===== src/rtl/mem_port_arbiter_pkg.sv =====
`default_nettype none
// ============================================================================
// Module   : mem_port_arbiter_pkg
// Purpose  : Shared encodings and default widths for the two-core memory
//            port arbiter.
// Revision : 1.0 - initial release
// ============================================================================
package mem_port_arbiter_pkg;

    // Default widths, matching the core data word and address bus
    localparam int DEF_WORD_W = 8;
    localparam int DEF_ADDR_W = 8;
    localparam int DEF_CNT_W  = 16;

    // Requester / cache I/O state encoding (2'b11 is not a legal code)
    typedef enum logic [1:0] {
        IO_IDLE = 2'b00,
        IO_RD   = 2'b01,
        IO_WT   = 2'b10
    } io_state_t;

    localparam logic [1:0] IO_ILLEGAL = 2'b11;

    // Arbiter FSM state encoding
    typedef enum logic [1:0] {
        ARB_IDLE    = 2'd0,
        ARB_BUSY    = 2'd1,
        ARB_RELEASE = 2'd2
    } arb_state_t;

    // A requester is asking for the port only on a read or a write
    function automatic logic is_request(input logic [1:0] rw);
        return (rw == IO_RD) || (rw == IO_WT);
    endfunction

    // The illegal code is reported but never treated as a request
    function automatic logic is_illegal(input logic [1:0] rw);
        return (rw == IO_ILLEGAL);
    endfunction

endpackage : mem_port_arbiter_pkg
`default_nettype wire


===== src/rtl/mem_port_arbiter_rr_pick2.sv =====
`default_nettype none
// ============================================================================
// Module   : rr_pick2
// Purpose  : Two-way round-robin winner selection. A sole requester wins;
//            on a tie the requester that was not granted last wins.
// Revision : 1.0 - initial release
// ============================================================================
module rr_pick2 (
    input  logic req0,
    input  logic req1,
    input  logic last,
    output logic valid,
    output logic winner
);

    // Pure combinational pick; the caller registers whatever it needs
    always_comb begin
        valid  = req0 | req1;
        winner = 1'b0;
        if (req0 && req1) begin
            winner = ~last;
        end else if (req1) begin
            winner = 1'b1;
        end
    end

endmodule : rr_pick2
`default_nettype wire


===== src/rtl/mem_port_arbiter.sv =====
`default_nettype none
// ============================================================================
// Module   : mem_port_arbiter
// Purpose  : Shares one cache/memory port between two cores. Round-robin,
//            non-preemptive, one transaction in flight at a time. Each core
//            keeps its rw/addr/data/done handshake unchanged.
// Revision : 1.0 - initial release
// ============================================================================
module mem_port_arbiter
    import mem_port_arbiter_pkg::*;
#(
    parameter int WORD_W = DEF_WORD_W,
    parameter int ADDR_W = DEF_ADDR_W,
    parameter int CNT_W  = DEF_CNT_W
) (
    input  logic              clk,
    input  logic              reset,

    // Core 0 side
    input  logic [1:0]        rw0,
    input  logic [ADDR_W-1:0] addr0,
    input  logic [WORD_W-1:0] wdata0,
    output logic              done0,
    output logic [WORD_W-1:0] rdata0,

    // Core 1 side
    input  logic [1:0]        rw1,
    input  logic [ADDR_W-1:0] addr1,
    input  logic [WORD_W-1:0] wdata1,
    output logic              done1,
    output logic [WORD_W-1:0] rdata1,

    // Cache side
    output logic [1:0]        rw_to_cache,
    output logic [ADDR_W-1:0] addr_to_cache,
    output logic [WORD_W-1:0] data_to_cache,
    input  logic              cache_en,
    input  logic [WORD_W-1:0] data_from_cache,

    // Status
    output logic              owner,
    output logic              busy,
    output logic              err,
    output logic [CNT_W-1:0]  grant_cnt0,
    output logic [CNT_W-1:0]  grant_cnt1
);

    localparam logic [CNT_W-1:0] CNT_ONE = {{(CNT_W-1){1'b0}}, 1'b1};

    arb_state_t        state;

    logic              req0;
    logic              req1;
    logic              pick_valid;
    logic              pick_winner;

    logic [1:0]        win_rw;
    logic [ADDR_W-1:0] win_addr;
    logic [WORD_W-1:0] win_wdata;

    logic              in_busy;
    logic              illegal_seen;

    assign req0         = is_request(rw0);
    assign req1         = is_request(rw1);
    assign illegal_seen = is_illegal(rw0) | is_illegal(rw1);

    // The last grant index doubles as the round-robin pointer
    rr_pick2 u_pick (
        .req0   (req0),
        .req1   (req1),
        .last   (owner),
        .valid  (pick_valid),
        .winner (pick_winner)
    );

    // Select the winning requester's command for capture at the grant edge
    always_comb begin
        win_rw    = rw0;
        win_addr  = addr0;
        win_wdata = wdata0;
        if (pick_winner) begin
            win_rw    = rw1;
            win_addr  = addr1;
            win_wdata = wdata1;
        end
    end

    // Arbiter FSM: grant in IDLE, hold the command in BUSY, one idle cycle in RELEASE
    always_ff @(posedge clk) begin
        if (reset) begin
            state         <= ARB_IDLE;
            rw_to_cache   <= IO_IDLE;
            addr_to_cache <= '0;
            data_to_cache <= '0;
            owner         <= 1'b1;
            busy          <= 1'b0;
            grant_cnt0    <= '0;
            grant_cnt1    <= '0;
        end else begin
            case (state)
                ARB_IDLE: begin
                    if (pick_valid) begin
                        rw_to_cache   <= win_rw;
                        addr_to_cache <= win_addr;
                        data_to_cache <= win_wdata;
                        owner         <= pick_winner;
                        busy          <= 1'b1;
                        state         <= ARB_BUSY;
                        // Statistics counters stick at all-ones instead of wrapping
                        if (!pick_winner && !(&grant_cnt0)) begin
                            grant_cnt0 <= grant_cnt0 + CNT_ONE;
                        end
                        if (pick_winner && !(&grant_cnt1)) begin
                            grant_cnt1 <= grant_cnt1 + CNT_ONE;
                        end
                    end
                end
                ARB_BUSY: begin
                    // Command is held untouched until the cache completes
                    if (cache_en) begin
                        rw_to_cache <= IO_IDLE;
                        busy        <= 1'b0;
                        state       <= ARB_RELEASE;
                    end
                end
                ARB_RELEASE: begin
                    // Gives the cache and the finishing core one idle cycle
                    state <= ARB_IDLE;
                end
                default: begin
                    state       <= ARB_IDLE;
                    rw_to_cache <= IO_IDLE;
                    busy        <= 1'b0;
                end
            endcase
        end
    end

    // Sticky flag for an illegal rw code from either core
    always_ff @(posedge clk) begin
        if (reset) begin
            err <= 1'b0;
        end else if (illegal_seen) begin
            err <= 1'b1;
        end
    end

    // A reset cycle aborts the transaction, so no completion leaks out during it
    assign in_busy = (state == ARB_BUSY) && !reset;

    // Route completion and load data to the owner only; the other core sees zeros
    always_comb begin
        done0  = 1'b0;
        done1  = 1'b0;
        rdata0 = '0;
        rdata1 = '0;
        if (in_busy) begin
            if (owner) begin
                done1  = cache_en;
                rdata1 = data_from_cache;
            end else begin
                done0  = cache_en;
                rdata0 = data_from_cache;
            end
        end
    end

endmodule : mem_port_arbiter
`default_nettype wire


===== config.mk =====
export PLATFORM = ihp-sg13g2
export DESIGN_NAME = mem_port_arbiter
export DESIGN_NICKNAME = d
export VERILOG_FILES = /design/src/rtl/mem_port_arbiter_pkg.sv /design/src/rtl/mem_port_arbiter_rr_pick2.sv /design/src/rtl/mem_port_arbiter.sv
export SDC_FILE = /design/constraint.sdc
export NUM_CORES = 1
export LEC_CHECK = 0
export ABC_AREA = 1
export BUFFER_PORTS_ARGS = -buffer_cell sg13g2_buf_2
export CORE_UTILIZATION = 51
export CTS_CLUSTER_SIZE = 4
export DETAILED_ROUTE_END_ITERATION = 16
export PLACE_DENSITY = 0.93
export SLEW_MARGIN = 15
export SYNTH_ARGS = -nofsm -noshare
export SYNTH_HDL_FRONTEND = slang
export SYNTH_SLANG_ARGS = --single-unit

===== constraint.sdc =====
create_clock -name clk -period 1.7 [get_ports clk]
set_input_delay 0.425 -clock clk [delete_from_list [all_inputs] [get_ports clk]]
set_output_delay 0.425 -clock clk [all_outputs]
set_load 0.02 [all_outputs]

===== ihp-sg13g2_excerpts/config.mk =====
# Some lines of ihp-sg13g2/config.mk
# A value set with ?= is a default, which the design's own settings replace.
export DONT_USE_CELLS += \
sg13g2_lgcp_1 \
sg13g2_sighold \
sg13g2_slgcp_1 \
sg13g2_dfrbp_2
export IO_PLACER_V ?= Metal2
export IO_PLACER_H ?= Metal3
export MIN_ROUTING_LAYER    ?= Metal2
export MAX_ROUTING_LAYER    ?= Metal5

===== ihp-sg13g2_excerpts/tech.lef =====
# Some lines of ihp-sg13g2/lef/sg13g2_tech.lef
LAYER Metal2
  TYPE ROUTING ;
  DIRECTION VERTICAL ;
  PITCH 0.48 ;
  WIDTH 0.20 ;
END Metal2
LAYER Metal3
  TYPE ROUTING ;
  DIRECTION HORIZONTAL ;
  PITCH 0.42 ;
  WIDTH 0.20 ;
END Metal3
LAYER Metal4
  TYPE ROUTING ;
  DIRECTION VERTICAL ;
  PITCH 0.48 ;
  WIDTH 0.20 ;
END Metal4
LAYER Metal5
  TYPE ROUTING ;
  DIRECTION HORIZONTAL ;
  PITCH 0.42 ;
  WIDTH 0.20 ;
END Metal5
# Some lines of ihp-sg13g2/lef/sg13g2_stdcell.lef
SITE CoreSite
  CLASS CORE ;
  SIZE 0.48 BY 3.78 ;
END CoreSite

===== ihp-sg13g2_excerpts/setRC.tcl =====
# Some lines of ihp-sg13g2/setRC.tcl
# kohm/um and pF/um, for estimates until the routed wires are extracted.
set_layer_rc -layer Metal2 -resistance 2.53519E-03 -capacitance 1.69121E-04
set_layer_rc -layer Metal3 -resistance 1.54329E-03 -capacitance 1.82832E-04
set_layer_rc -layer Metal4 -resistance 6.31424E-04 -capacitance 1.66454E-04
set_layer_rc -layer Metal5 -resistance 6.84051E-04 -capacitance 8.57431E-05
set_wire_rc -signal -resistance 2.07259E-03 -capacitance 1.73072E-04
set_wire_rc -clock -resistance 2.48603E-03 -capacitance 1.44812E-04

===== ihp-sg13g2_excerpts/cells.lib =====
/* An excerpt, not the whole library; the values are those that the flow read. Cells: for some kinds
   of gate, the type with the most total area after synthesis of run 1. It also covers part of the
   worst setup path after synthesis of run 1. Delay tables are given for some arcs of that path. The
   other tables are samples, cut to their first index points. Other cells, attributes and tables are
   omitted. */
/* ihp-sg13g2/lib/sg13g2_stdcell_typ_1p20V_25C.lib */
library (sg13g2_stdcell_typ_1p20V_25C) {
  delay_model : table_lookup;
  capacitive_load_unit (1,pf);
  leakage_power_unit : "1pW";
  time_unit : "1ns";
  voltage_unit : "1V";
  nom_temperature : 25;
  nom_voltage : 1.2;
  operating_conditions (sg13g2_stdcell_typ_1p20V_25C) {
    process : 1;
    temperature : 25;
    voltage : 1.2;
  }
  lu_table_template (TIMING_DELAY_7x7ds1) {
    variable_1 : input_net_transition;
    variable_2 : total_output_net_capacitance;
  }
  power_lut_template (passive_POWER_7x1ds1) {
    variable_1 : input_transition_time;
  }
  cell (sg13g2_a21oi_1) {
    area : 9.072;
    cell_leakage_power : 114.477;
    pin (Y) {
      direction : "output";
      function : "!((A1*A2)+B1)";
    }
    pin (A1) {
      direction : "input";
      capacitance : 0.00301392;
    }
    pin (A2) {
      direction : "input";
      capacitance : 0.00304949;
    }
    pin (B1) {
      direction : "input";
      capacitance : 0.00287829;
    }
  }
  cell (sg13g2_buf_8) {
    area : 23.5872;
    pin (X) {
      direction : "output";
      function : "A";
      timing () {
        related_pin : "A";
        timing_sense : positive_unate;
        timing_type : combinational;
        cell_rise (TIMING_DELAY_7x7ds1) {
          index_1 ("0.0186, 0.0966, 0.174, 0.3294, 0.6408, 1.263, 2.5074");
          index_2 ("0.001, 0.1872, 0.312, 0.5184, 0.864, 1.44, 2.4");
          values ( \
            "0.0558704, 0.128711, 0.172578, 0.244419, 0.365035, 0.565099, 0.898737", \
            "0.0936785, 0.167695, 0.211413, 0.283443, 0.403843, 0.604508, 0.938082", \
            "0.118276, 0.194256, 0.23788, 0.309986, 0.430223, 0.630608, 0.964049", \
            "0.153844, 0.234287, 0.277558, 0.348997, 0.468887, 0.668695, 1.00243", \
            "0.202884, 0.292883, 0.335451, 0.406911, 0.526009, 0.725633, 1.05896", \
            "0.269509, 0.377137, 0.419155, 0.489546, 0.608051, 0.806617, 1.13888", \
            "0.359444, 0.487487, 0.536873, 0.606497, 0.725066, 0.923544, 1.25452" \
          );
        }
      }
    }
    pin (A) {
      direction : "input";
      capacitance : 0.00856578;
    }
  }
  cell (sg13g2_dfrbpq_1) {
    area : 48.9888;
    cell_leakage_power : 510.516;
    pin (Q) {
      direction : "output";
      function : "IQ";
    }
    pin (CLK) {
      direction : "input";
      capacitance : 0.00276968;
      internal_power () {
        rise_power (passive_POWER_7x1ds1) {
          index_1 ("0.0186, 0.0966");
          values ( \
            "0.0110468, 0.0106605" \
          );
        }
      }
    }
    pin (D) {
      direction : "input";
      capacitance : 0.00141962;
    }
    pin (RESET_B) {
      direction : "input";
      capacitance : 0.00508666;
    }
    ff (IQ,IQN) {
      clear : "RESET_B'";
      clocked_on : "CLK";
      next_state : "D";
    }
  }
  cell (sg13g2_inv_1) {
    area : 5.4432;
    cell_leakage_power : 63.0032;
    pin (Y) {
      direction : "output";
      function : "!(A)";
    }
    pin (A) {
      direction : "input";
      capacitance : 0.00286745;
    }
  }
  cell (sg13g2_nand2_1) {
    area : 7.2576;
    cell_leakage_power : 81.2456;
    pin (Y) {
      direction : "output";
      function : "!(A*B)";
    }
    pin (A) {
      direction : "input";
      capacitance : 0.00288593;
    }
    pin (B) {
      direction : "input";
      capacitance : 0.00297812;
    }
  }
  cell (sg13g2_nand2_2) {
    area : 10.8864;
    pin (Y) {
      direction : "output";
      function : "!(A*B)";
      timing () {
        related_pin : "B";
        timing_sense : negative_unate;
        timing_type : combinational;
        cell_fall (TIMING_DELAY_7x7ds1) {
          index_1 ("0.0186, 0.0966, 0.174, 0.3294, 0.6408, 1.263, 2.5074");
          index_2 ("0.001, 0.0468, 0.078, 0.1296, 0.216, 0.36, 0.6");
          values ( \
            "0.0335398, 0.133185, 0.199677, 0.309473, 0.493418, 0.799786, 1.31017", \
            "0.0573555, 0.170153, 0.237361, 0.347459, 0.53152, 0.838136, 1.34871", \
            "0.0707263, 0.201703, 0.271956, 0.383336, 0.567648, 0.874229, 1.38559", \
            "0.0874377, 0.253501, 0.332187, 0.450887, 0.638709, 0.946017, 1.45676", \
            "0.109149, 0.33448, 0.431088, 0.567201, 0.771483, 1.08904, 1.60204", \
            "0.141235, 0.454795, 0.580609, 0.752435, 0.993675, 1.34648, 1.8855", \
            "0.190172, 0.620193, 0.797667, 1.02807, 1.33693, 1.76615, 2.37824" \
          );
        }
      }
    }
    pin (A) {
      direction : "input";
      capacitance : 0.00559162;
    }
    pin (B) {
      direction : "input";
      capacitance : 0.00571313;
    }
  }
  cell (sg13g2_nor2_1) {
    area : 7.2576;
    cell_leakage_power : 82.9235;
    pin (Y) {
      direction : "output";
      function : "!(A+B)";
    }
    pin (A) {
      direction : "input";
      capacitance : 0.00304068;
    }
    pin (B) {
      direction : "input";
      capacitance : 0.00291906;
    }
  }
  cell (sg13g2_nor3_2) {
    area : 16.3296;
    pin (Y) {
      direction : "output";
      function : "!(A+B+C)";
      timing () {
        related_pin : "C";
        timing_sense : negative_unate;
        timing_type : combinational;
        cell_rise (TIMING_DELAY_7x7ds1) {
          index_1 ("0.0186, 0.0966, 0.174, 0.3294, 0.6408, 1.263, 2.5074");
          index_2 ("0.001, 0.0468, 0.078, 0.1296, 0.216, 0.36, 0.6");
          values ( \
            "0.0462979, 0.253526, 0.390759, 0.617562, 0.997037, 1.62928, 2.68308", \
            "0.0695274, 0.282839, 0.420789, 0.648393, 1.02916, 1.66096, 2.71514", \
            "0.0837911, 0.313448, 0.451341, 0.678827, 1.05892, 1.69223, 2.74592", \
            "0.103388, 0.372808, 0.514885, 0.74282, 1.1224, 1.75539, 2.80949", \
            "0.131708, 0.469908, 0.631673, 0.872589, 1.25616, 1.88833, 2.94145", \
            "0.171893, 0.606864, 0.806901, 1.08925, 1.50625, 2.1514, 3.20189", \
            "0.229713, 0.794729, 1.05377, 1.40776, 1.91268, 2.63493, 3.73142" \
          );
        }
      }
    }
    pin (A) {
      direction : "input";
      capacitance : 0.00575969;
    }
    pin (B) {
      direction : "input";
      capacitance : 0.0057518;
    }
    pin (C) {
      direction : "input";
      capacitance : 0.00557185;
    }
  }
}

The excerpt's cells in the synthesized netlist of run 1
{ "synth_cell_usage": {"columns": ["cell_type", "count", "total_area_um2"], "rows": [
  ["dfrbpq_1", 55, 2694.4],
  ["a21oi_1", 42, 381.0],
  ["nand2_1", 47, 341.1],
  ["nor2_1", 43, 312.1],
  ["inv_1", 41, 223.2],
  ["nand2_2", 9, 98.0],
  ["nor3_2", 3, 49.0],
  ["buf_8", 1, 23.6],
  ["other types (18)", 110, 1122.5],
  ["all cells", 351, 5244.8]
]} }

Worst setup path after synthesis of run 1, arc by arc
OpenSTA, ideal clock, no wires.
{ "synth_launch": {"kind": "reg2reg", "launch_clk_at_ns": 0.0000} }
{ "synth_arcs": {"columns": ["cell_type", "pins", "edge_in_out", "in_slew_ns", "fanout", "load_pF", "cell_delay_ns", "out_arrival_ns"], "rows": [
  ["dfrbpq_1", "CLK -> Q", "rise -> rise", 0.0000, 4, 0.0320, 0.2364, 0.2364],
  ["nand2_2", "B -> Y", "rise -> fall", 0.1376, 3, 0.0136, 0.0982, 0.3346],
  ["nor3_2", "C -> Y", "fall -> rise", 0.0690, 4, 0.0111, 0.1079, 0.4424],
  ["nand4_1", "A -> Y", "rise -> fall", 0.1114, 4, 0.0167, 0.2190, 0.6614],
  ["nor3_2", "C -> Y", "fall -> rise", 0.2199, 2, 0.0058, 0.1150, 0.7764],
  ["nand4_1", "A -> Y", "rise -> fall", 0.1021, 3, 0.0133, 0.1875, 0.9639],
  ["nor3_2", "C -> Y", "fall -> rise", 0.1864, 3, 0.0088, 0.1251, 1.0890],
  ["nand3_1", "A -> Y", "rise -> fall", 0.1146, 1, 0.0036, 0.0905, 1.1795],
  ["buf_4", "A -> X", "fall -> fall", 0.0702, 5, 0.0166, 0.0981, 1.2776],
  ["nand2_2", "A -> Y", "fall -> rise", 0.0294, 6, 0.0234, 0.0570, 1.3346],
  ["buf_8", "A -> X", "rise -> rise", 0.0664, 10, 0.0489, 0.0980, 1.4325],
  ["nand2_2", "A -> Y", "rise -> fall", 0.0394, 1, 0.0059, 0.0446, 1.4772],
  ["a21oi_2", "A1 -> Y", "fall -> rise", 0.0461, 1, 0.0014, 0.0526, 1.5298]
]} }
{ "synth_capture": {"arrival_time_ns": 1.5298, "t_required_ns": 1.5739, "slack_ns": 0.0442} }

==> run_results.csv, run 1 <==
group,metric,value,unit
worst_setup_path,timing.critical_path.to_type,"flip-flop",
die,die-height,136.4,um
worst_setup_path,start_kind,"flip-flop",
min_path,holdPathStages,2,
route,detail_route.wl_per_cell,21.73,um
route,drt_first_iter_violations,117,
timing,post-route-min-period,1670,ps
route,dr_wl_metal3,5426,um
synthesis,postSynthCellCount,351,
synthesis,postSynthAreaPerCell,14.94,sq um
job,cap_viol_max_count,0,
route,drc,0,
die,floorplan.rows,26,
timing,worst_slew_pin_slew,229.0,ps
min_path,hold_path.class,"flip-flop to flip-flop",
finish,fin_cells,565,
finish,layout-drive-gt1-share,30.09,%
die,die-width,136.4,um
global_route,grt_use_total,8.863,%
die,start_util,52.95,%
place,numPortBuffers,117,
clock_network,cts_max_path_buffers,2,
finish,mostFrequentLayoutCells,"sg13g2_buf_2 (121), sg13g2_tiehi (55), sg13g2_dfrbpq_1 (51)",
status,outcome,"complete, no violations",
route,drt-metal2-wl,6409,um
finish,layout.filler_cells,454,
place,placed_cells,540,
timing,fmax,598.8,MHz
place,gpl.final_weighted_congestion,0.5737,
global_route,grt_pass1_wl,18590,um
finish,antenna-diode-count,0,
clock_network,clock_latency,230,ps
place,place_hpwl,10030,um
worst_setup_path,critPathMostFrequentCell,"sg13g2_nor3_2",
route,antenna_left,0,
finish,layout.nets,613,
timing,final.setup.tns,0,ps
worst_setup_path,timing.reg2reg.worst_path_depth,12,
die,number_of_tap_cells_added_at_floorplan,0,
clock_network,cts_inserted_buffers,9,
finish,regArea,0.002702,sq mm
synthesis,yosysSeqAreaShare,51.37,%
timing,relSlewSlack,90.87,%
clock_network,htreeDepth,3,
timing,finalHoldViolCount,0,
worst_setup_path,critical_path.max_fanout,8,
timing,finClkSkew,7.898,ps
worst_setup_path,cp_slowest_cell,"sg13g2_dfrbpq_2",
route,drt_pass1_iterations,4,
die,top_level_ports,118,
worst_setup_path,critical_path_required,1800,ps
finish,multi_input_comb_area,0.002194,sq mm
route,vias_per_cell,5.242,
route,total_via_count_in_the_routed_design,2962,
global_route,grt_pass1_vias,3020,
power_and_ir_drop,irDropWorstVdd,4.310,mV
worst_setup_path,timing.critical_path.arrival,1770,ps
power_and_ir_drop,power_leakage,212.3,nW
synthesis,post_synth_instance_area,0.005245,sq mm
global_route,grt_antenna_before_repair,0,
timing,timing.final.max_slew_violations,0,
die,core_region_area,0.009907,sq mm
synthesis,synth.distinct_cells,26,
route,drt_wl_total,12280,um
timing,drv_fanout,0,
timing,layout_worst_path_cycle_share,98.23,%
clock_network,total_clock_sinks,55,
finish,layout_commonest_cell,"sg13g2_buf_2",
clock_network,cts.reportedPaths.clkPinSlew,50,ps
die,fp.dieArea,0.01861,sq mm
route,metal4RoutedLength,443,um
timing,finalSetupViolCount,0,
worst_setup_path,crit_chain,"inv_2 > nor3_2 > nand4_1 > nor3_2 > nand4_1 > nor3_2 > nand3_1 > buf_1 > nand2_2 > buf_8 > nand2_1 > a21oi_1",
clock_network,cts_tree,"built",
global_route,final_global_route_overflow_total,0,
synthesis,ys_seq_elements,55,
worst_setup_path,crit_type,"flip-flop to flip-flop",
synthesis,yosysWarnings,1,
clock_network,ctsRootBufferMaster,"sg13g2_buf_4",
power_and_ir_drop,power_per_cell_area,408.9,mW/mm^2
global_route,grt_start_max_net_pins,9,
worst_setup_path,cpPeakStageDelay,210,ps
timing,unrepaired_setup_endpoints_after_global_routing,"yes",
finish,area.growth.synth_to_final,36.98,%
==> final cells by class <==
cell class	count	area share (%)
Sequential cell	55	37.60
Multi-Input combinational cell	238	30.53
Clock buffer	9	1.818
Timing Repair Buffer	166	21.26
Inverter	41	3.157
Tie cell	55	5.556
Clock inverter	1	0.07576
==> cell families after synthesis <==
| logic type | Yosys count | share of synthesized area [%] |
|---|---|---|
| AO/OA/AOI/OAI | 72 | 13.79 |
| other | 1 | 0.1384 |
| XOR/XNOR | 10 | 2.768 |
| buffers and inverters | 57 | 6.988 |
| AND/OR/NAND/NOR | 156 | 24.94 |
| flip-flops | 55 | 51.37 |
==> stage by stage <==
stage / setup WS [ps] / area [sq um] / utilization, % / hold slack, ps / total power [mW]
after floorplan: 44.16 / 5637 / - / 335.0 / 2.235
after global placement: 77.43 / 6886 / 69.51 / 288.9 / 2.469
after detailed placement: 12.14 / 6886 / 69.51 / 301.8 / 2.490
after CTS: 25.45 / 7022 / 70.88 / 316.4 / 2.945
after global routing: -142.2 / 7185 / 72.53 / 334.7 / 3.065
final: 30.12 / 7185 / 72.53 / 316.9 / 2.938
==> power breakdown <==
| part | internal [mW] | total (mW) | switching, mW |
|---|---|---|---|
| Sequential | 1.88 | 1.92 | 0.0405 |
| Combinational | 0.223 | 0.558 | 0.335 |
| Clock | 0.197 | 0.458 | 0.261 |
==> synth_stat cells (all sizes together) <==
cell	count	area share (%)
nand2	56	8.4
dfrbpq	55	51
a21oi	49	9.2
nor2	46	6.6
inv	41	4.3
nand3	21	3.6
a22oi	16	3.3
buf	16	2.7
nor3	16	3.2
xnor2	7	1.9
o21ai	6	1.0
nor2b	5	0.86
nand2b	4	0.69
and2	3	0.52
nand4	3	0.62
xor2	3	0.83
nand3b	2	0.48
a21o	1	0.24
tiehi	1	0.14
==> sequential cells by signal (all words and copies together) (netlist names) <==
register       cells
state              2
rw_to_cache        2
err                1
busy               1
addr_to_cache      8
owner              1
data_to_cache      8
grant_cnt0        16
grant_cnt1        16
==> routing by layer <==
layer   up-vias  global-route usage [%]  part of all wire, %
Metal1     1564                       -                    -
Metal3       79                   13.68                   44
Metal5        -                       0                    0
Metal2     1319                   22.28                   52
Metal4        0                  0.5601                  3.6
==> worst max-delay path: cells and delay by family, from the launching register on <==
family                 cells  cell delay (ps)
and+or+nand+nor            8             1000
buffers and inverters      3              250
DFF                        1              210
AOI/OAI and AO/OA          1               70
==> path summary, 6_finish.rpt <==
kind                                      end  slack [ps]          start
worst min-delay path                     busy         320           busy
worst min register to register           busy         320           busy
worst max register to register  grant_cnt1[2]          30  grant_cnt1[3]
worst max-delay path            grant_cnt1[2]          30  grant_cnt1[3]
==> timing repair <==
action,CTS,global route
setup buffers,0,15
resized for setup,0,13
hold buffers,0,0
endpoints found under the setup margin,0,28
(Power assumes the default switching activity.)
==> run 2: changes to the inputs <==
CORE_UTILIZATION = 40   (was 51)
PLACE_DENSITY = 0.78   (was 0.93)
==> run 2 against run 1 <==
Critical path depth grew 1; flip-flop and latch count unchanged; utilization decreased by 15 points; fmax is 2.2% higher; sequential power about the same; clock power is 2% higher; first-iteration DRC count up 44%; final cell count rose by 1.1%; wire length is 0.20% lower; critical endpoint is now grant_cnt1[14]; highest routed layer unchanged.
==> run_results.csv, run 2 (synthesized netlist as in run 1, its figures left out) <==
group,metric,value,unit
die,die-height,149.5,um
worst_setup_path,path_delay_family,"simple AND/OR/NAND/NOR gates",
finish,biggestRegsByFlops,"grant_cnt0 x16, grant_cnt1 x16",
die,die-width,149.5,um
route,drt_wl_total,12260,um
power_and_ir_drop,swShare,21.96,%
job,cap_viol_max_count,0,
worst_setup_path,critical_path_required,1810,ps
timing,relSlewSlack,92.00,%
global_route,grt_pass1_vias,2958,
worst_setup_path,timing.critical_path.to_type,"flip-flop",
worst_setup_path,cp.buffers_inverters,4,
clock_network,cts_max_path_buffers,2,
worst_setup_path,crit_type,"flip-flop to flip-flop",
timing,post-route-min-period,1634,ps
route,drt_first_iter_violations,168,
timing,drv_fanout,0,
global_route,grt_start_max_net_pins,9,
timing,finClkSkew,5.379,ps
finish,layout_commonest_cell,"sg13g2_buf_2",
power_and_ir_drop,clockPowerShare,15.8,%
route,detail_route.wl_per_cell,21.46,um
clock_network,cts_inserted_buffers,9,
die,number_of_tap_cells_added_at_floorplan,0,
clock_network,htreeDepth,3,
die,core_region_area,0.01252,sq mm
power_and_ir_drop,irDropWorstVdd,4.951,mV
worst_setup_path,timing.critical_path.arrival,1750,ps
die,top_level_ports,118,
worst_setup_path,critical_path.max_fanout,3,
finish,post-route-cell-area,0.007209,sq mm
power_and_ir_drop,power_leakage,367.7,nW
clock_network,cts.reportedPaths.clkPinSlew,50,ps
power_and_ir_drop,p_int,2.304,mW
timing,finalHoldViolCount,0,
worst_setup_path,cpPeakStageDelay,200,ps
clock_network,cts_hold_buf,0,
global_route,final_global_route_overflow_total,0,
min_path,holdPathStages,2,
place,numPortBuffers,117,
power_and_ir_drop,power_per_cell_area,409.5,mW/mm^2
clock_network,clock_latency,230,ps
die,fp.dieArea,0.02235,sq mm
route,vias_per_cell,5.091,
timing,unrepaired_setup_endpoints_after_global_routing,"yes",
clock_network,total_clock_sinks,55,
timing,timing.final.max_slew_violations,0,
timing,layout_worst_path_cycle_share,96.14,%
finish,layout-drive-gt1-share,29.07,%
status,outcome,"complete, no violations",
route,antenna_left,0,
timing,finalSetupViolCount,0,
clock_network,cts_tree,"built",
place,gpl.final_weighted_congestion,0.5712,
worst_setup_path,critPathMostFrequentCell,"sg13g2_buf_1",
route,drc,0,
power_and_ir_drop,power.sequential.fraction,65.1,%
die,start_util,41.89,%
route,total_via_count_in_the_routed_design,2907,
timing,fmax,611.9,MHz
die,floorplan.rows,29,
global_route,grt_antenna_before_repair,0,
timing,fin_worst_hold_slack,309.9,ps
power_and_ir_drop,pwr-share-comb,19.1,%
worst_setup_path,cp_slowest_cell,"sg13g2_dfrbpq_2",
timing,worst_slew_pin_slew,200.5,ps
worst_setup_path,timing.reg2reg.worst_path_depth,13,
route,drt_pass1_iterations,4,
place,postPlaceCellArea,0.006895,sq mm
min_path,hold_path.class,"flip-flop to flip-flop",
finish,antenna-diode-count,0,
finish,area.growth.synth_to_final,37.43,%
finish,layout.nets,619,
power_and_ir_drop,power_switching,0.6482,mW
worst_setup_path,crit_chain,"nand2_2 > nor3_2 > nand4_1 > nor3_2 > nand4_1 > nor3_2 > buf_1 > buf_1 > buf_1 > buf_1 > nand3_1 > nor2_1 > nor3_1",
global_route,grt_pass1_wl,18890,um
global_route,grt_use_total,7.301,%
clock_network,ctsRootBufferMaster,"sg13g2_buf_4",
worst_setup_path,critical_path_depth,13,
finish,mostFrequentLayoutCells,"sg13g2_buf_2 (124), sg13g2_tiehi (55), sg13g2_dfrbpq_1 (53)",
place,place_hpwl,10140,um
worst_setup_path,start_kind,"flip-flop",
[run 2: power by group through the flow]
stage	combinational (mW)	sequential [mW]	clock, mW
floorplan	0.244	1.99	0
global placement	0.531	1.94	0
detailed placement	0.544	1.95	0
CTS	0.547	1.92	0.483
global route	0.622	1.93	0.533
finish	0.563	1.92	0.468
[run 2: final timing paths]
check	to	slack (ps)	startpoint
worst max-delay path	grant_cnt1[14]	70	grant_cnt1[0]
worst min-delay path	grant_cnt0[8]	310	grant_cnt0[8]
worst max register to register	grant_cnt1[14]	70	grant_cnt1[0]
worst min register to register	grant_cnt0[8]	310	grant_cnt0[8]
[run 2: layer usage]
| layer | global-route usage [%] | vias up | wire (um) | part of all wire, % |
|---|---|---|---|---|
| Metal5 | 0 | - | 0 | 0 |
| Metal3 | 11.33 | 36 | 5450 | 44 |
| Metal1 | - | 1582 | - | - |
| Metal4 | 0 | 0 | 134 | 1.1 |
| Metal2 | 18.66 | 1289 | 6671 | 54 |
[run 2: cell type report]
| class | count | area (sq um) |
|---|---|---|
| Sequential cell | 55 | 2698 |
| Clock buffer | 9 | 130.6 |
| Clock inverter | 1 | 5.443 |
| Tie cell | 55 | 399.2 |
| Inverter | 41 | 223.2 |
| Fill cell | 711 | 5314 |
| Multi-Input combinational cell | 238 | 2192 |
| Timing Repair Buffer | 172 | 1560 |
[run 2: worst register-to-register path, delay by kind of cell (launching register included)]
kind	cells	stage delay, ps
flops	1	200
buf+inv	4	280
simple gates	9	1030
[run 2: repair_timing]
| action | CTS | global route |
|---|---|---|
| endpoints found under the setup margin | 0 | 27 |
| hold endpoints to repair | 0 | 0 |
| setup buffers | 0 | 16 |
| gates resized for setup | 0 | 14 |
[run 2: per-stage QoR]
stage	setup TNS [ps]	utilization (%)	power, mW	setup slack [ps]	instances
global placement	0	55.06	2.475	38.60	545
global route	-1513	57.56	3.082	-127.2	571
CTS	0	56.14	2.950	45.11	555
finish	0	57.56	2.952	65.62	571
detailed placement	0	55.06	2.489	14.64	545
floorplan	0	-	2.235	44.16	405
==> run 3: changes to the inputs <==
PLACE_DENSITY = 0.8   (was 0.78)
SYNTH_HIERARCHICAL = 1   (was default)
clock period = 1.4 ns   (was 1.7 ns; I/O delays follow)
==> run 3 against run 2 <==
The flow now finishes with violations (negative setup slack); combinational power grew 59%; sequential share of layout area shrank 4.8 points; worst hold slack lost 39 ps; largest cell class unchanged; synthesized cell count grew 7.7%; area after synthesis grew 5.0%; highest routed layer unchanged; first-iteration DRC count grew 13%; critical path depth shrank 1; wire length grew 14%; die area grew 3.8%.
==> run_results.csv, run 3 <==
group,metric,value,unit
die,top_level_ports,118,
timing,relSlewSlack,92.22,%
route,vias_per_cell,5.110,
timing,finalHoldViolCount,0,
synthesis,synth_top_cells_by_area,"sg13g2_dfrbpq_1 (49%), sg13g2_nand2_1 (8.8%), sg13g2_nor2_1 (7.0%)",
finish,final_util,62.87,%
clock_network,cts_inserted_buffers,9,
timing,timing.final.max_slew_violations,0,
synthesis,postSynthCellCount,378,
worst_setup_path,path_delay_family,"simple AND/OR/NAND/NOR gates",
worst_setup_path,cp.buffers_inverters,2,
clock_network,cts_max_path_buffers,2,
synthesis,yosysSeqAreaShare,48.92,%
timing,post-route-min-period,1577,ps
route,drt_wl_total,13960,um
global_route,final_global_route_overflow_total,0,
die,floorplan.rows,30,
status,outcome,"complete, but fails checks",
synthesis,yosysWarnings,4,
global_route,grt_busiest_layer,"Metal2",
die,number_of_tap_cells_added_at_floorplan,0,
route,drc,0,
route,drt_first_iter_violations,190,
worst_setup_path,setup.reg_to_reg.worst_slack,-180,ps
global_route,metal4_usage,0,%
finish,layout_commonest_cell,"sg13g2_buf_2",
worst_setup_path,timing.critical_path.to_type,"flip-flop",
clock_network,cts_hold_buf,0,
global_route,grt_start_max_net_pins,9,
power_and_ir_drop,total_power,3.908,mW
clock_network,total_clock_sinks,55,
place,numPortBuffers,117,
route,antenna_left,0,
synthesis,cell_with_the_most_instances_after_synthesis,"sg13g2_nand2_1",
worst_setup_path,cp_slowest_cell,"sg13g2_dfrbpq_2",
die,die-width,152.4,um
global_route,grt_metal3_usage,12.01,%
timing,drv_fanout,0,
global_route,grt_antenna_before_repair,0,
worst_setup_path,critPathMostFrequentCell,"sg13g2_nor3_2",
timing,finClkSkew,8.303,ps
timing,finalSetupViolCount,30,
synthesis,ys_seq_elements,55,
finish,mostFrequentLayoutCells,"sg13g2_buf_2 (125), sg13g2_buf_1 (94), sg13g2_tiehi (55)",
status,violations,"negative setup slack",
route,total_via_count_in_the_routed_design,3393,
clock_network,cts_tree,"built",
worst_setup_path,cpPeakStageDelay,200,ps
worst_setup_path,timing.critical_path.arrival,1690,ps
place,place_hpwl,10770,um
timing,fmax,634.0,MHz
synthesis,postSynth.topFlopCell,"sg13g2_dfrbpq_1",
clock_network,htreeDepth,3,
worst_setup_path,crit_chain,"nand2_2 > nor3_2 > nand4_1 > nor3_2 > nand4_1 > nor3_2 > nand3_1 > buf_1 > nand2_2 > buf_2 > nor2_1 > nor2_1",
worst_setup_path,critical_path.max_fanout,3,
synthesis,synth.distinct_cells,30,
finish,layout.nets,706,
timing,final.setup.worst_slack,-177.4,ps
global_route,grt_pass1_wl,20960,um
route,detail_route.wl_per_cell,21.02,um
global_route,grt_pass1_vias,3382,
finish,antenna-diode-count,0,
clock_network,clock_latency,240,ps
synthesis,postSynthAreaPerCell,14.57,sq um
timing,worst_slew_pin_slew,195.1,ps
worst_setup_path,critical_path_required,1510,ps
place,gpl.final_weighted_congestion,0.5930,
clock_network,cts.reportedPaths.clkPinSlew,50,ps
timing,layout_worst_path_cycle_share,112.7,%
power_and_ir_drop,power_leakage,361.0,nW
power_and_ir_drop,irDropWorstVdd,8.685,mV
die,fp.dieArea,0.02321,sq mm
die,core_region_area,0.01323,sq mm
clock_network,ctsRootBufferMaster,"sg13g2_buf_4",
synthesis,synthDominantCellAreaShare,48.92,%
finish,biggestRegsByFlops,"grant_cnt0 x16, grant_cnt1 x16",
route,drt_pass1_iterations,4,
global_route,grt_use_total,7.774,%
die,die-height,152.4,um
finish,area.growth.synth_to_final,50.96,%
min_path,hold_path.class,"input port to flip-flop",
synthesis,post_synth_instance_area,0.005509,sq mm
synthesis,synth_area_leader_cell,"sg13g2_dfrbpq_1",
finish,layout-drive-gt1-share,35.39,%
worst_setup_path,crit_type,"flip-flop to flip-flop",
synthesis,yosys-top-cells-count,"sg13g2_nand2_1 (67), sg13g2_dfrbpq_1 (55), sg13g2_nor2_1 (53), sg13g2_a21oi_1 (40), sg13g2_inv_1 (35)",
power_and_ir_drop,power_per_cell_area,470.0,mW/mm^2
worst_setup_path,start_kind,"flip-flop",
global_route,gr-usage-metal2,20.05,%
die,start_util,41.65,%
timing,unrepaired_setup_endpoints_after_global_routing,"yes",
job,cap_viol_max_count,0,
place,post-place-ws,-173.4,ps
-- run 3: logic make-up after synthesis --
group	after synthesis	synth area share, %
buffers and inverters	55	7.412
AO/OA/AOI/OAI	69	12.34
XOR/XNOR	15	3.953
flip-flops	55	48.92
AND/OR/NAND/NOR	183	27.24
other	1	0.1318
-- run 3: repair_timing --
action                     in CTS  in global routing
setup buffers                  23                 12
resized for setup              14                 52
setup endpoints to repair      47                 54
pin swaps                       8                 21
-- run 3: layer usage --
layer,up-vias,wire length (um)
Metal4,0,312
Metal5,-,0
Metal2,1536,7694
Metal1,1782,-
Metal3,75,5951
-- run 3: final cells by class --
| class | instances | area [sq um] |
|---|---|---|
| clock inverter | 1 | 5.443 |
| fill | 697 | 4912 |
| clock buffer | 15 | 174.2 |
| sequential | 55 | 2711 |
| inverter | 38 | 230.4 |
| multi-input combinational | 267 | 2578 |
| tie | 55 | 399.2 |
| timing repair buffer | 233 | 2217 |
-- run 3: path summary, 6_finish.rpt --
check,end,startpoint,depth (start not counted)
worst max-delay path,grant_cnt1[0],grant_cnt1[1],12
worst max register to register,grant_cnt1[0],grant_cnt1[1],12
worst min-delay path,state[1],cache_en,2
worst min register to register,rw_to_cache[0],rw_to_cache[0],2
-- run 3: power by group --
group          total [mW]  internal, mW  switching (mW)
combinational       0.893         0.395           0.498
clock               0.638         0.288           0.350
sequential           2.38          2.31          0.0629
total                3.91          3.00           0.911
-- run 3: worst reg2reg max path, delay by kind of cell, from the launching register on --
kind / cells / stage delay [ps]
simple gates: 10 / 1030
buf+inv: 2 / 220
flops: 1 / 200
-- run 3: metrics by stage --
stage,hold slack [ps],setup TNS (ps),area [sq um],instances
after floorplan,306.0,-5991,5951,432
after global placement,278.2,-4517,7562,617
after detailed placement,284.8,-5958,7562,617
after CTS,262.2,-2485,7978,656
after global routing,244.2,-8061,8315,664
final,270.9,-4063,8315,664
